File: config.mk
export PLATFORM = ihp-sg13g2
export DESIGN_NAME = mem_stage_lsu
export DESIGN_NICKNAME = d
export VERILOG_FILES = /design/src/rtl/mem_stage_lsu.sv
export SDC_FILE = /design/constraint.sdc
export NUM_CORES = 1
export LEC_CHECK = 0
export ABC_AREA = 0
export BUFFER_PORTS_ARGS = -buffer_cell sg13g2_buf_2
export CORE_MARGIN = 17
export CORE_UTILIZATION = 45
export DETAILED_ROUTE_END_ITERATION = 10
export HOLD_SLACK_MARGIN = 0.08
export MAX_ROUTING_LAYER = Metal4
export PLACE_DENSITY_LB_ADDON = 0.2
export SYNTH_ARGS = -nofsm -noshare
export SYNTH_HDL_FRONTEND = slang
export SYNTH_SLANG_ARGS = --single-unit
File: constraint.sdc
create_clock -name clk -period 3.1 [get_ports clk]
set_input_delay 0.31 -clock clk [delete_from_list [all_inputs] [get_ports clk]]
set_output_delay 0.31 -clock clk [all_outputs]
set_load 0.03 [all_outputs]
File: src/rtl/mem_stage_lsu.sv
// MEM-stage load/store unit: runs one data-memory access per load/store, stalls the
// front of the pipe while it waits, and registers the result bundle for MEM/WB.
module mem_stage_lsu #(
    parameter int TIMEOUT_CYCLES = 256,
    parameter int CNT_W          = 8
) (
    input  logic        clk,
    input  logic        reset,
    input  logic [31:0] aluResultIN,
    input  logic [31:0] writeDataIN,
    input  logic [4:0]  rdAddrIN,
    input  logic [31:0] pcPlus4IN,
    input  logic        RegWriteIN,
    input  logic        MemWriteIN,
    input  logic [1:0]  ResultSrcIN,
    output logic        dmem_req,
    output logic        dmem_we,
    output logic [31:0] dmem_addr,
    output logic [31:0] dmem_wdata,
    input  logic        dmem_ready,
    input  logic [31:0] dmem_rdata,
    output logic        stall,
    output logic [31:0] readDataOUT,
    output logic [31:0] aluResultOUT,
    output logic [4:0]  rdAddrOUT,
    output logic [31:0] pcPlus4OUT,
    output logic        RegWriteOUT,
    output logic [1:0]  ResultSrcOUT,
    output logic        err_misalign,
    output logic        err_timeout,
    output logic        state_dbg_o
);

    typedef enum logic {S_IDLE, S_WAIT} state_t;

    state_t      state_q, state_d;
    logic [CNT_W-1:0] cnt_q, cnt_d;
    logic        req_q, req_d, we_q, we_d;
    logic [31:0] addr_q, addr_d, wdata_q, wdata_d;
    logic [4:0]  lat_rd_q, lat_rd_d;
    logic [31:0] lat_pc4_q, lat_pc4_d;
    logic        lat_rw_q, lat_rw_d;
    logic [1:0]  lat_rs_q, lat_rs_d;
    logic [31:0] out_rdata_q, out_rdata_d, out_alu_q, out_alu_d, out_pc4_q, out_pc4_d;
    logic [4:0]  out_rd_q, out_rd_d;
    logic        out_rw_q, out_rw_d;
    logic [1:0]  out_rs_q, out_rs_d;
    logic        mis_q, mis_d, tmo_q, tmo_d;

    logic memop, aligned, timeout_hit;

    // Handshake: dmem_req is held high with stable we/addr/wdata until the cycle in
    // which dmem_ready is seen (that cycle carries rdata) or the access times out.
    assign memop       = MemWriteIN | (ResultSrcIN == 2'b01);
    assign aligned     = (aluResultIN[1:0] == 2'b00);
    assign timeout_hit = (state_q == S_WAIT) && (cnt_q == CNT_W'(TIMEOUT_CYCLES - 1));
    assign stall       = ((state_q == S_IDLE) && memop && aligned) ||
                         ((state_q == S_WAIT) && !dmem_ready && !timeout_hit);

    always_comb begin
        state_d     = state_q;
        cnt_d       = cnt_q;
        req_d       = req_q;
        we_d        = we_q;
        addr_d      = addr_q;
        wdata_d     = wdata_q;
        lat_rd_d    = lat_rd_q;
        lat_pc4_d   = lat_pc4_q;
        lat_rw_d    = lat_rw_q;
        lat_rs_d    = lat_rs_q;
        out_rdata_d = out_rdata_q;
        out_alu_d   = out_alu_q;
        out_rd_d    = out_rd_q;
        out_pc4_d   = out_pc4_q;
        out_rw_d    = out_rw_q;
        out_rs_d    = out_rs_q;
        mis_d       = 1'b0;
        tmo_d       = tmo_q;
        case (state_q)
            S_IDLE: begin
                if (memop && aligned) begin
                    state_d     = S_WAIT;
                    cnt_d       = '0;
                    req_d       = 1'b1;
                    we_d        = MemWriteIN;
                    addr_d      = aluResultIN;
                    wdata_d     = writeDataIN;
                    lat_rd_d    = rdAddrIN;
                    lat_pc4_d   = pcPlus4IN;
                    lat_rw_d    = RegWriteIN;
                    lat_rs_d    = ResultSrcIN;
                    out_rdata_d = '0;
                    out_alu_d   = '0;
                    out_rd_d    = '0;
                    out_pc4_d   = '0;
                    out_rw_d    = 1'b0;
                    out_rs_d    = '0;
                end else begin
                    // Non-memory ops pass through; a misaligned access is squashed here.
                    out_rdata_d = '0;
                    out_alu_d   = aluResultIN;
                    out_rd_d    = rdAddrIN;
                    out_pc4_d   = pcPlus4IN;
                    out_rw_d    = RegWriteIN & ~memop;
                    out_rs_d    = ResultSrcIN;
                    mis_d       = memop;
                end
            end
            S_WAIT: begin
                cnt_d = cnt_q + CNT_W'(1);
                if (dmem_ready || timeout_hit) begin
                    state_d     = S_IDLE;
                    req_d       = 1'b0;
                    out_alu_d   = addr_q;
                    out_rd_d    = lat_rd_q;
                    out_pc4_d   = lat_pc4_q;
                    out_rs_d    = lat_rs_q;
                    out_rdata_d = (dmem_ready && !we_q) ? dmem_rdata : 32'h0;
                    out_rw_d    = dmem_ready && lat_rw_q && !we_q;
                    tmo_d       = tmo_q | ~dmem_ready;
                end
            end
            default: state_d = S_IDLE;
        endcase
    end

    always_ff @(posedge clk) begin
        if (!reset) begin
            state_q     <= S_IDLE;
            cnt_q       <= '0;
            req_q       <= 1'b0;
            we_q        <= 1'b0;
            addr_q      <= '0;
            wdata_q     <= '0;
            lat_rd_q    <= '0;
            lat_pc4_q   <= '0;
            lat_rw_q    <= 1'b0;
            lat_rs_q    <= '0;
            out_rdata_q <= '0;
            out_alu_q   <= '0;
            out_rd_q    <= '0;
            out_pc4_q   <= '0;
            out_rw_q    <= 1'b0;
            out_rs_q    <= '0;
            mis_q       <= 1'b0;
            tmo_q       <= 1'b0;
        end else begin
            state_q     <= state_d;
            cnt_q       <= cnt_d;
            req_q       <= req_d;
            we_q        <= we_d;
            addr_q      <= addr_d;
            wdata_q     <= wdata_d;
            lat_rd_q    <= lat_rd_d;
            lat_pc4_q   <= lat_pc4_d;
            lat_rw_q    <= lat_rw_d;
            lat_rs_q    <= lat_rs_d;
            out_rdata_q <= out_rdata_d;
            out_alu_q   <= out_alu_d;
            out_rd_q    <= out_rd_d;
            out_pc4_q   <= out_pc4_d;
            out_rw_q    <= out_rw_d;
            out_rs_q    <= out_rs_d;
            mis_q       <= mis_d;
            tmo_q       <= tmo_d;
        end
    end

    assign dmem_req     = req_q;
    assign dmem_we      = we_q;
    assign dmem_addr    = addr_q;
    assign dmem_wdata   = wdata_q;
    assign readDataOUT  = out_rdata_q;
    assign aluResultOUT = out_alu_q;
    assign rdAddrOUT    = out_rd_q;
    assign pcPlus4OUT   = out_pc4_q;
    assign RegWriteOUT  = out_rw_q;
    assign ResultSrcOUT = out_rs_q;
    assign err_misalign = mis_q;
    assign err_timeout  = tmo_q;
    assign state_dbg_o  = (state_q == S_WAIT);

endmodule

==> results of run 1 <==
## through the flow
stage | utilization | hold slack (ps) | cell area (sq um) | cells
6_report | 0.5908 | 190.5 | 24260 | 1541
5_1_grt | 0.5908 | 157.4 | 24260 | 1541
4_1_cts | 0.5908 | 161.1 | 24260 | 1541
3_5_place_dp | 0.5564 | 284.0 | 22850 | 1507
3_3_place_gp | 0.5564 | 282.0 | 22850 | 1507
2_1_floorplan | - | 278.2 | 20600 | 1159
## report_power, final
| part | switching [mW] | internal (mW) |
|---|---|---|
| logic | 0.333 | 0.225 |
| clock network | 0.788 | 1.45 |
| registers | 0.0459 | 4.01 |
| total | 1.17 | 5.69 |
## area by class of cell
class,instances,area [sq um]
clock buffers,34,1412
fillers,2216,16800
inverters,6,34.47
multi-input cells,619,6615
flip-flops and latches,221,10830
tie cells,221,1604
repair buffers,440,3767
## layout by cell type, fill, tap and decap left out
cell,n
sg13g2_buf_2,316
sg13g2_dfrbpq_1,221
sg13g2_tiehi,221
sg13g2_a21oi_1,145
sg13g2_buf_1,124
sg13g2_mux2_1,101
sg13g2_and2_1,101
sg13g2_o21ai_1,76
sg13g2_nand3_1,76
sg13g2_nor2_1,43
sg13g2_a22oi_1,33
sg13g2_buf_16,28
sg13g2_nand2_1,9
sg13g2_a21oi_2,6
sg13g2_buf_8,6
sg13g2_inv_1,5
sg13g2_nand4_1,4
sg13g2_nor2b_1,4
sg13g2_a221oi_1,4
sg13g2_nor3_2,3
sg13g2_or2_1,3
sg13g2_and4_1,2
sg13g2_nand2b_1,2
sg13g2_xor2_1,2
sg13g2_and3_1,2
sg13g2_nor2b_2,1
sg13g2_inv_2,1
sg13g2_nor3_1,1
sg13g2_nor4_1,1
## worst min-delay path, delay by kind of cell
| kind | cells | cell delay (ps) |
|---|---|---|
| AND/OR/NAND/NOR | 1 | 30 |
| buffers and inverters | 1 | 60 |
| AO/OA/AOI/OAI | 1 | 60 |
## how the worst min path moves through the flow
stage          slack (ps)  cells past startpoint               to           start
2_1_floorplan         280                      2         lat_rw_q        lat_rw_q
3_3_place_gp          280                      1     dmem_addr[0]    dmem_addr[0]
3_5_place_dp          280                      1     dmem_addr[0]    dmem_addr[0]
4_1_cts               160                      3  readDataOUT[30]  dmem_rdata[30]
5_1_grt               160                      3  readDataOUT[10]  dmem_rdata[10]
6_report              190                      3  readDataOUT[30]  dmem_rdata[30]
## layer usage
layer	track usage	share of wire
Metal4	0	0.016
Metal3	0.1622	0.49
Metal5	-	0
Metal2	0.2133	0.50
## registers in the layout, indices dropped and copies added (netlist names), 2 cells and up
signal and count:
pcPlus4OUT 32, lat_rs_q 2, dmem_wdata 32, dmem_addr 32, readDataOUT 32, cnt_q 8, rdAddrOUT 5, lat_rd_q 5
ResultSrcOUT 2, lat_pc4_q 32, aluResultOUT 32
## cells by family after synthesis
group / after synthesis / synth area share
compound gates: 264 / 0.1320
xor+xnor: 2 / 0.001528
buf+inv: 98 / 0.08174
flops: 221 / 0.5698
mux: 101 / 0.09644
other cells: 1 / 0.0003820
simple gates: 252 / 0.1181
==> impl_summary.md, run 1 <==
Synthesis
The most used flip-flop cell after synthesis is sg13g2_dfrbpq_1. After technology mapping, the gate count stands at 939. In this run the cell area of the synthesized design comes to 19000 sq um.

Each instance of the synthesized netlist takes up on average 20.24 sq um. By area the synthesized netlist is led by sg13g2_dfrbpq_1 57%, sg13g2_mux2_1 9.6%, sg13g2_a21oi_1 6.9%, sg13g2_and2_1 4.8%, sg13g2_nand3_1 3.6%. The cell taking the most area after synthesis is sg13g2_dfrbpq_1. Counting instances in the post-synthesis netlist gives the leading cell types as 221 x sg13g2_dfrbpq_1, 145 x sg13g2_a21oi_1, 101 x sg13g2_and2_1, 101 x sg13g2_mux2_1. Of the post-synthesis cell area, the dominant cell type holds 0.5698. The total of flip-flops plus latches after synthesis is 221. The share of the yosys chip area belonging to registers is 0.5698.

The most common cell in the netlist is sg13g2_dfrbpq_1. Counting distinct cell types in the post-synthesis netlist gives 30. The yosys synthesis warning count is 1.

Routing
For this run, design rule violations remaining after detail routing come to 0. The count of vias placed by the detailed router is 8119. The average wire per standard cell is 26.47 microns.

The wire length on Metal4 is 634 microns. Detailed routing placed a total of 19.83 mm of wire on Metal3. The remaining antenna violation count after routing is 0.

Wires add up to 40.80 mm. The routed via count divided by cell count is 5.269. The post-route Metal2 wirelength is 20.34 mm. After the first detailed-routing iteration, the DRC count stood at 418. The first detailed-routing pass took 4 iterations.

Cells and area
The area growth from synthesis to layout is 27.66%. 0 antenna diodes ended up in the layout. In the final layout, the share of cells above drive strength 1 is 0.2343.

The final layout contains 1682 nets.

Floorplanning
The initial utilization of the core area, before any placement, comes to 0.4628. The I/O pin count is 314. The die covers 57360 sq um.

The initialized floorplan defines 53 standard-cell rows. The die is 239.5 microns tall. The count of inserted tapcells is 0. The core region is 41060 sq um. The floorplan step set the die width to 239.5 microns.

Timing
The worst setup skew after layout is 8.428 ps. The part of the cycle the worst path needs is 0.5989. The final count of pins violating max slew came to 0.

The worst setup margin is 1243 ps. For the pin with the worst max-slew slack, the measured transition is 353.4 ps. The relative slew slack is 0.8590. The number of max-fanout violations in the final report is 0. The routed design could run at a clock period as short as 1857 ps. The count of endpoints failing setup in the final report is 0. The final-report hold violation count is 0. Static timing analysis puts the maximum clock frequency at 538.6 MHz. Setup repair after global routing left no endpoint under its margin. The accumulated negative setup slack is 0 ps.

Critical path
Counting stages on the worst path, the most repeated cell is sg13g2_buf_1. The end of the critical path is stall. The element type at the critical path end is an output pin. The worst-case register-to-register setup slack is 1260 ps. Counting cells, the worst reg-to-reg path comes to 9. The required time at the endpoint of the critical path is 2790 ps.

In this run the number of cells on the critical path is 6. For this run, the slowest stage of the critical path takes 250 ps. The sum of buffers and inverters on the critical path is 3.

The cell family with the largest share of critical-path delay is buffers and inverters. The critical path in this run is classified as reg -> out. The largest fanout on the critical path is 8.

The startpoint of the most critical setup path is state_dbg_o. On the critical path, the stage with the largest delay is an instance of sg13g2_dfrbpq_1. The endpoint of the worst register-to-register path is pcPlus4OUT[5]. STA classifies the critical path startpoint as a register. Data on the critical path arrives at its endpoint at 1550 ps.

The worst register-to-register path begins at state_dbg_o. The critical path goes through buf_1 -> buf_1 -> nor2b_1 -> o21ai_1 -> nand2_1 -> buf_2.

GRT
Entering global routing, the biggest net connects 9 pins. The initial antenna violation count is 0. For this run, the total global-route usage over all layers was measured as 0.1283. The first global-routing pass estimated 62.50 mm of wire.

The via count of the first global-routing pass is 8871. After global routing the overflow that remains totals 0.

Clocking
The number of buffers inserted during clock tree synthesis is 33. The maximum count of clock buffers along a single path is 3. The post-CTS setup repair buffer count is 0.

The number of hold buffers added after CTS is 0. In this run the clock root is driven by a sg13g2_buf_8. The number of gates resized after cts is 0.

The clock tree synthesis step divided the H-tree into 2 levels. The CTS tree is done. For the worst-skew pair, the clock arrives at the later sink with an insertion delay of 300 ps. Clock tree synthesis found a total of 221 sinks. The clock slew at the register clock pins of the worst setup and hold paths is 30 ps.

Run
Max-cap violations in this run came to 0.

Placed design
The count of input and output buffers is 313. The detailed placement HPWL is 32.80 mm. The final RePlAce weighted congestion is 0.7458. The setup slack at placement is 1250 ps.

Power and ir drop
In this run the power density over the cells is 282.5 nW/um^2. The design draws 6.853 mW. The highest ir drop seen on vdd is 0.003951 V.

In this run the static leakage power is 1191 nW.

Run status
The flow ran to the end, and the final reports show no timing, DRC or antenna violations.

Min path
The class of the tightest hold or removal check is in -> reg.
Note: power is estimated with default switching activity, not from simulation.
==> run 2: changes to the inputs <==
==> constraint.sdc (replaced) <==
create_clock -name clk -period 1.9 [get_ports clk]
set_input_delay 0.19 -clock clk [delete_from_list [all_inputs] [get_ports clk]]
set_output_delay 0.19 -clock clk [all_outputs]
set_load 0.03 [all_outputs]
==> impl_summary.md, run 2 (synthesis gave the netlist of run 1 again) <==
Timing
The count of endpoints failing setup in the final report is 0 (unchanged). Counting I/O delays and the setup requirement, the final critical path takes 1723 ps. The accumulated negative setup slack was 0 ps (unchanged).

In the finished design, the share of the clock period the worst path needs comes to 0.9069. The final hold slack is 109.7 ps (was 190.5 ps). The slew at the pin with the worst max-slew slack was 281.8 ps (was 353.4 ps).

The relative slew slack is 0.8876 (was 0.8590). The number of max-fanout violations in the final report is 0 (unchanged). The upper clock frequency limit is 580.4 MHz. RSZ-0062 raised after global routing: no (unchanged).

The final count of pins violating max slew came to 0 (unchanged). The final-report hold violation count was 0 (unchanged). The worst setup skew after layout is 5.432 ps (was 8.428 ps).

Critical path
The kind of start point of the critical path is a register (unchanged). The element type at the critical path end is an output pin (unchanged). The classification of the worst setup path is reg -> out (unchanged). The largest fanout on the critical path was 8 (unchanged). The required time at the endpoint of the critical path is 1710 ps (was 2790 ps). The worst reg2reg path depth came to 6 (was 9).

The beginning of the worst register-to-register path is cnt_q[1] (was state_dbg_o). The arrival time at the worst endpoint came to 1530 ps (was 1550 ps). The maximum cell stage delay along the critical path is 280 ps (was 250 ps). The highest-delay cell along the critical path is sg13g2_nand4_1 (was sg13g2_dfrbpq_1). Crit-path cells: nand4_1 -> o21ai_1 -> buf_1 -> nand2_1 -> buf_2 (was buf_1 -> buf_1 -> nor2b_1 -> o21ai_1 -> nand2_1 -> buf_2). The endpoint of the worst register-to-register path is pcPlus4OUT[15] (was pcPlus4OUT[5]). The worst-case register-to-register setup slack is 340 ps (was 1260 ps).

Min path
The end point of the worst hold path is rdAddrOUT[4] (was readDataOUT[30]). The source of the worst hold timing path is rdAddrIN[4] (was dmem_rdata[30]). The class of the tightest hold or removal check is in -> reg (unchanged). The number of stages on the worst hold path is 3 (unchanged).

Floorplanning
The width of the die was 239.5 microns (unchanged). The I/O pin count was 314 (unchanged). The area enclosed by the die boundary was 57360 sq um (unchanged). The placeable core region is 41060 sq um (unchanged).

The overall die height is 239.5 microns (unchanged). The number of placement rows came to 53 (unchanged). The count of inserted tapcells is 0 (unchanged). The starting density of the core is 0.4628 (unchanged).

Routing
The DRC marker count from the first detailed-route iteration was 432 (was 418). The count of vias placed by the detailed router is 8712 (was 8119). The DRC violation count after routing came to 0 (unchanged). The routed via count divided by cell count is 5.255 (was 5.269).

The average wire per standard cell came to 26.32 microns (was 26.47 microns). The remaining antenna violation count after routing came to 0 (unchanged). The detailed-route wire length was 43.64 mm (was 40.80 mm). The first-pass iteration count of the detailed router is 4 (unchanged).

Clocking
The total number of H-tree levels is 2 (unchanged). The CTS tree is done (unchanged). The clock slew at the register clock pins of the worst setup and hold paths is 30 ps (about the same).

The number of sinks driven by the clock tree is 221 (unchanged). The insertion delay of the later-clocked pin in the worst-skew pair is 300 ps (about the same). The number of buffers inserted during clock tree synthesis came to 33 (unchanged). The maximum count of clock buffers along a single path came to 3 (unchanged). The post-CTS setup repair buffer count is 0 (unchanged). The clock tree root driver cell is sg13g2_buf_8 (unchanged).

Cells and area
The final layout net count is 1799 (was 1682). The most common cell after layout, fill and taps aside is sg13g2_buf_2 (unchanged). The area growth from synthesis to layout is 37.08% (was 27.66%). The final core utilization is 0.6344 (was 0.5908). The count of filler cells inserted in the layout is 2045 (was 2216).

The count of inserted antenna diode cells was 0 (unchanged). Most frequent cells in the layout: 326 x sg13g2_buf_2, 221 x sg13g2_dfrbpq_1, 221 x sg13g2_tiehi (was 316 x sg13g2_buf_2, 221 x sg13g2_dfrbpq_1, 221 x sg13g2_tiehi). The share of layout cells above drive strength 1 is 0.2250 (was 0.2343).

Run status
Run status: finished clean (unchanged).

GRT
The first-pass GRT wire length is 66.72 mm (was 62.50 mm). The via count of the first global-routing pass is 9509 (was 8871). The leftover overflow at the end of global routing is 0 (unchanged).

The global-route usage over all layers came to 0.1363 (was 0.1283). The initial antenna violation count is 0 (unchanged). The maximum number of pins on one net before global-route repair came to 9 (unchanged).

Placed design
The detailed placement HPWL is 33.29 mm (was 32.80 mm). The count of input and output buffers is 313 (unchanged). The final RePlAce weighted congestion is 0.7469 (was 0.7458).

Power and ir drop
The overall power after layout is 11.34 mW (was 6.853 mW). The leakage dissipation came to 1129 nW (was 1191 nW). The highest ir drop seen on vdd is 0.005585 V (was 0.003951 V). The power per unit of standard cell area was 435.5 nW/um^2 (was 282.5 nW/um^2).

Run
The reported max-cap violation count is 0 (unchanged).
==> run 2: how the worst max path moves through the flow <==
stage	startpoint	end	slack, ps	cells after the start
floorplan	cnt_q[1]	stall	750	7
global placement	cnt_q[1]	pcPlus4OUT[7]	360	6
detailed placement	cnt_q[1]	pcPlus4OUT[7]	320	6
CTS	cnt_q[1]	stall	130	5
global route	cnt_q[1]	stall	40	5
finish	cnt_q[1]	stall	180	5
==> run 2: timing repair <==
item                                   CTS  global route
endpoints found under the hold margin  100             0
hold buffers                            99             0
gates resized for setup                  0             0
==> run 2: final cells by class <==
| type | instances | area [sq um] | share of cell area |
|---|---|---|---|
| Sequential cell | 221 | 10830 | 0.4156 |
| Multi-Input combinational cell | 619 | 6615 | 0.2540 |
| Timing Repair Buffer | 557 | 5556 | 0.2133 |
| Tie cell | 221 | 1604 | 0.06158 |
| Clock buffer | 34 | 1412 | 0.05419 |
| Inverter | 6 | 34.47 | 0.001323 |
==> run 2: worst max-delay path: cells and delay by family, from the launching register on <==
family | cells | cell delay (ps)
flip-flops | 1 | 250
AO/OA/AOI/OAI | 1 | 230
buffers and inverters | 2 | 370
AND/OR/NAND/NOR | 2 | 390
==> run 2: layer usage <==
| metal | GRT usage | vias up | routed length, microns |
|---|---|---|---|
| Metal1 | - | 4699 | - |
| Metal2 | 0.2375 | 3870 | 22450 |
| Metal3 | 0.1624 | 143 | 20200 |
| Metal4 | 0.001597 | 0 | 996 |
| Metal5 | - | - | 0 |
==> run 2: through the flow <==
step	setup WS (ps)	instance area, sq um	instances
after global routing	36.31	26050	1658
after global placement	359.6	23020	1525
after floorplan	753.8	20600	1159
after detailed placement	316.8	23020	1525
after CTS	135.0	26050	1658
final	176.9	26050	1658
==> run 2: power breakdown <==
| part | switching (mW) | internal [mW] | total, mW |
|---|---|---|---|
| registers | 0.0761 | 6.55 | 6.62 |
| logic | 0.571 | 0.485 | 1.06 |
| clock network | 1.30 | 2.36 | 3.66 |
| total | 1.95 | 9.39 | 11.3 |
==> run 3: changes to the inputs <==
--- a/config.mk
+++ b/config.mk
@@ -12,7 +12,7 @@
 export DETAILED_ROUTE_END_ITERATION = 10
 export HOLD_SLACK_MARGIN = 0.08
 export MAX_ROUTING_LAYER = Metal4
-export PLACE_DENSITY_LB_ADDON = 0.2
+export PLACE_DENSITY = 0.69
 export SYNTH_ARGS = -nofsm -noshare
 export SYNTH_HDL_FRONTEND = slang
 export SYNTH_SLANG_ARGS = --single-unit
==> impl_summary.md, run 3 (synthesis gave the netlist of run 1 again) <==
Placed design
The detailed placement HPWL was 33.54 mm (was 33.29 mm). The number of cells in the design after placement is 1512 (was 1525). The count of input and output buffers is 313 (unchanged). The final RePlAce weighted congestion was 0.7580 (was 0.7469).

Clocking
The insertion delay of the later-clocked pin in the worst-skew pair is 300 ps (about the same). The clock tree root driver cell is sg13g2_buf_8 (unchanged). The number of sinks driven by the clock tree is 221 (unchanged). The total number of H-tree levels came to 2 (unchanged). The maximum count of clock buffers along a single path is 3 (unchanged). The CTS tree was done (unchanged). The clock slew at the register clock pins of the worst setup and hold paths is 30 ps (about the same).

The number of buffers inserted during clock tree synthesis is 33 (unchanged).

Timing
The worst setup skew after layout was 8.143 ps (was 5.432 ps). The time the final worst path needs with I/O delays and setup is 1725 ps (was 1723 ps). The part of the cycle the worst path needs is 0.9081 (was 0.9069).

The accumulated negative setup slack is 0 ps (unchanged). The final hold slack is 99.32 ps (was 109.7 ps). The final-report hold violation count was 0 (unchanged).

The final count of pins violating max slew is 0 (unchanged). The upper clock frequency limit is 579.6 MHz (was 580.4 MHz). The relative slew slack came to 0.8826 (was 0.8876). The slew at the pin with the worst max-slew slack is 294.4 ps (was 281.8 ps).

RSZ-0062 raised after global routing: no (unchanged). The number of max-fanout violations in the final report is 0 (unchanged). The count of endpoints failing setup in the final report is 0 (unchanged).

Run status
Run status: finished clean (unchanged).

Cells and area
The final layout net count is 1787 (was 1799). The share of layout cells above drive strength 1 came to 0.2272 (was 0.2250). The count of non-filler cells in the finished layout is 1646 (was 1658). The count of filler cells inserted in the layout is 2010 (was 2045). The count of inserted antenna diode cells is 0 (unchanged). Most frequent cells in the layout: 326 x sg13g2_buf_2, 221 x sg13g2_dfrbpq_1, 221 x sg13g2_tiehi (unchanged).

The most common cell after layout, fill and taps aside is sg13g2_buf_2 (unchanged). The area growth from synthesis to layout is 36.66% (was 37.08%).

Min path
The class of the tightest hold or removal check is in -> reg (unchanged). The number of stages on the worst hold path is 3 (unchanged).

Critical path
The required time at the endpoint of the critical path is 1710 ps (about the same). The kind of start point of the critical path is a primary input (was register). The largest fanout on the critical path is 8 (unchanged).

The worst reg2reg path depth is 8 (was 6). The element type at the critical path end is an output pin (unchanged). The arrival time at the worst endpoint is 1540 ps (was 1530 ps). The classification of the worst setup path is in -> out (was reg -> out). The worst-case register-to-register setup slack is 350 ps (was 340 ps).

Power and ir drop
The highest ir drop seen on vdd is 0.005501 V (was 0.005585 V). The sequential share of power is 0.583 (was 0.584). The leakage dissipation is 1139 nW (was 1129 nW). The net switching fraction of the power is 0.1732 (was 0.1719). The cell internal power dissipation is 9.391 mW (was 9.394 mW). The clock network power share came to 0.324 (was 0.323). The net switching power came to 1.968 mW (was 1.950 mW). The power per unit of standard cell area is 437.4 nW/um^2 (was 435.5 nW/um^2).

The relative contribution of combinational cells to total power is 0.093 (about the same).

Routing
The DRC violation count after routing is 0 (unchanged). The first-pass iteration count of the detailed router was 4 (unchanged). The detailed-route wire length is 44.23 mm (was 43.64 mm).

The routed via count divided by cell count was 5.400 (was 5.255). The remaining antenna violation count after routing came to 0 (unchanged). The average wire per standard cell was 26.87 microns (was 26.32 microns). The DRC marker count from the first detailed-route iteration is 569 (was 432). The count of vias placed by the detailed router is 8888 (was 8712).

GRT
The initial antenna violation count is 0 (unchanged). The leftover overflow at the end of global routing is 0 (unchanged). The busiest metal layer after global routing is Metal2 (unchanged). The global routing usage on Metal4 is 0.002661 (was 0.001597). The global routing usage on Metal2 is 0.2456 (was 0.2375).

The global-route usage over all layers is 0.1377 (was 0.1363). The first-pass GRT wire length is 67.57 mm (was 66.72 mm). The global-route track usage on Metal3 is 0.1588 (was 0.1624). The maximum number of pins on one net before global-route repair is 9 (unchanged). The via count of the first global-routing pass is 9435 (was 9509).

Floorplanning
The starting density of the core is 0.4628 (unchanged). The number of placement rows is 53 (unchanged). The I/O pin count came to 314 (unchanged). The count of inserted tapcells is 0 (unchanged). The overall die height came to 239.5 microns (unchanged). The placeable core region came to 41060 sq um (unchanged). The area enclosed by the die boundary is 57360 sq um (unchanged).

The width of the die came to 239.5 microns (unchanged).

Run
The reported max-cap violation count is 0 (unchanged).
## run 3: changes by cell type in the layout (fill, tap and decap cells not counted), sizes merged
cell	delta
buf	-12
## run 3: worst max-delay path, stage by stage
cell                  delay [ps]
sg13g2_dlygate4sd3_1         370
sg13g2_buf_2                  90
sg13g2_nor2b_2               100
sg13g2_o21ai_1               220
sg13g2_buf_2                 200
sg13g2_buf_2                 170
sg13g2_nand2_1                70
sg13g2_buf_2                 120
## run 3: power by group through the flow
stage | clock network (mW) | registers, mW | logic [mW]
global route | 3.89 | 6.64 | 1.15
detailed placement | 0 | 6.68 | 0.913
finish | 3.68 | 6.63 | 1.05
CTS | 3.71 | 6.63 | 1.05
global placement | 0 | 6.67 | 0.905
floorplan | 0 | 6.81 | 0.469
## run 3: cell type report
type	count	area, sq um	share of cell area
Timing Repair Buffer	545	5476	0.2109
Sequential cell	221	10830	0.4169
Multi-Input combinational cell	619	6615	0.2548
Tie cell	221	1604	0.06177
Inverter	6	34.47	0.001328
Clock buffer	34	1412	0.05436
## run 3: metrics by stage
step / cell area [sq um] / total power, mW / worst slack (ps) / util
global route: 25970 / 11.67 / 45.10 / 0.6324
detailed placement: 22930 / 7.591 / 361.2 / 0.5584
finish: 25970 / 11.36 / 174.7 / 0.6324
floorplan: 20600 / 7.279 / 753.8 / -
CTS: 25960 / 11.38 / 66.24 / 0.6322
global placement: 22930 / 7.578 / 406.1 / 0.5584
## run 3: final timing paths
check	start	end
worst max-delay path	ResultSrcIN[0]	stall
worst min-delay path	aluResultIN[25]	aluResultOUT[25]
worst max register to register	cnt_q[1]	rdAddrOUT[4]
worst min register to register	dmem_addr[1]	dmem_addr[1]
## run 3: what timing repair did
action | CTS | global route
hold endpoints to repair | 99 | 0
resized for setup | 0 | 1
hold buffers | 99 | 0
setup buffers | 0 | 1
setup endpoints to repair | 0 | 1
## run 3: routing by layer
metal	routed length (microns)	share of wire
Metal2	23160	0.52
Metal3	20050	0.45
Metal4	1032	0.023
Metal5	0	0
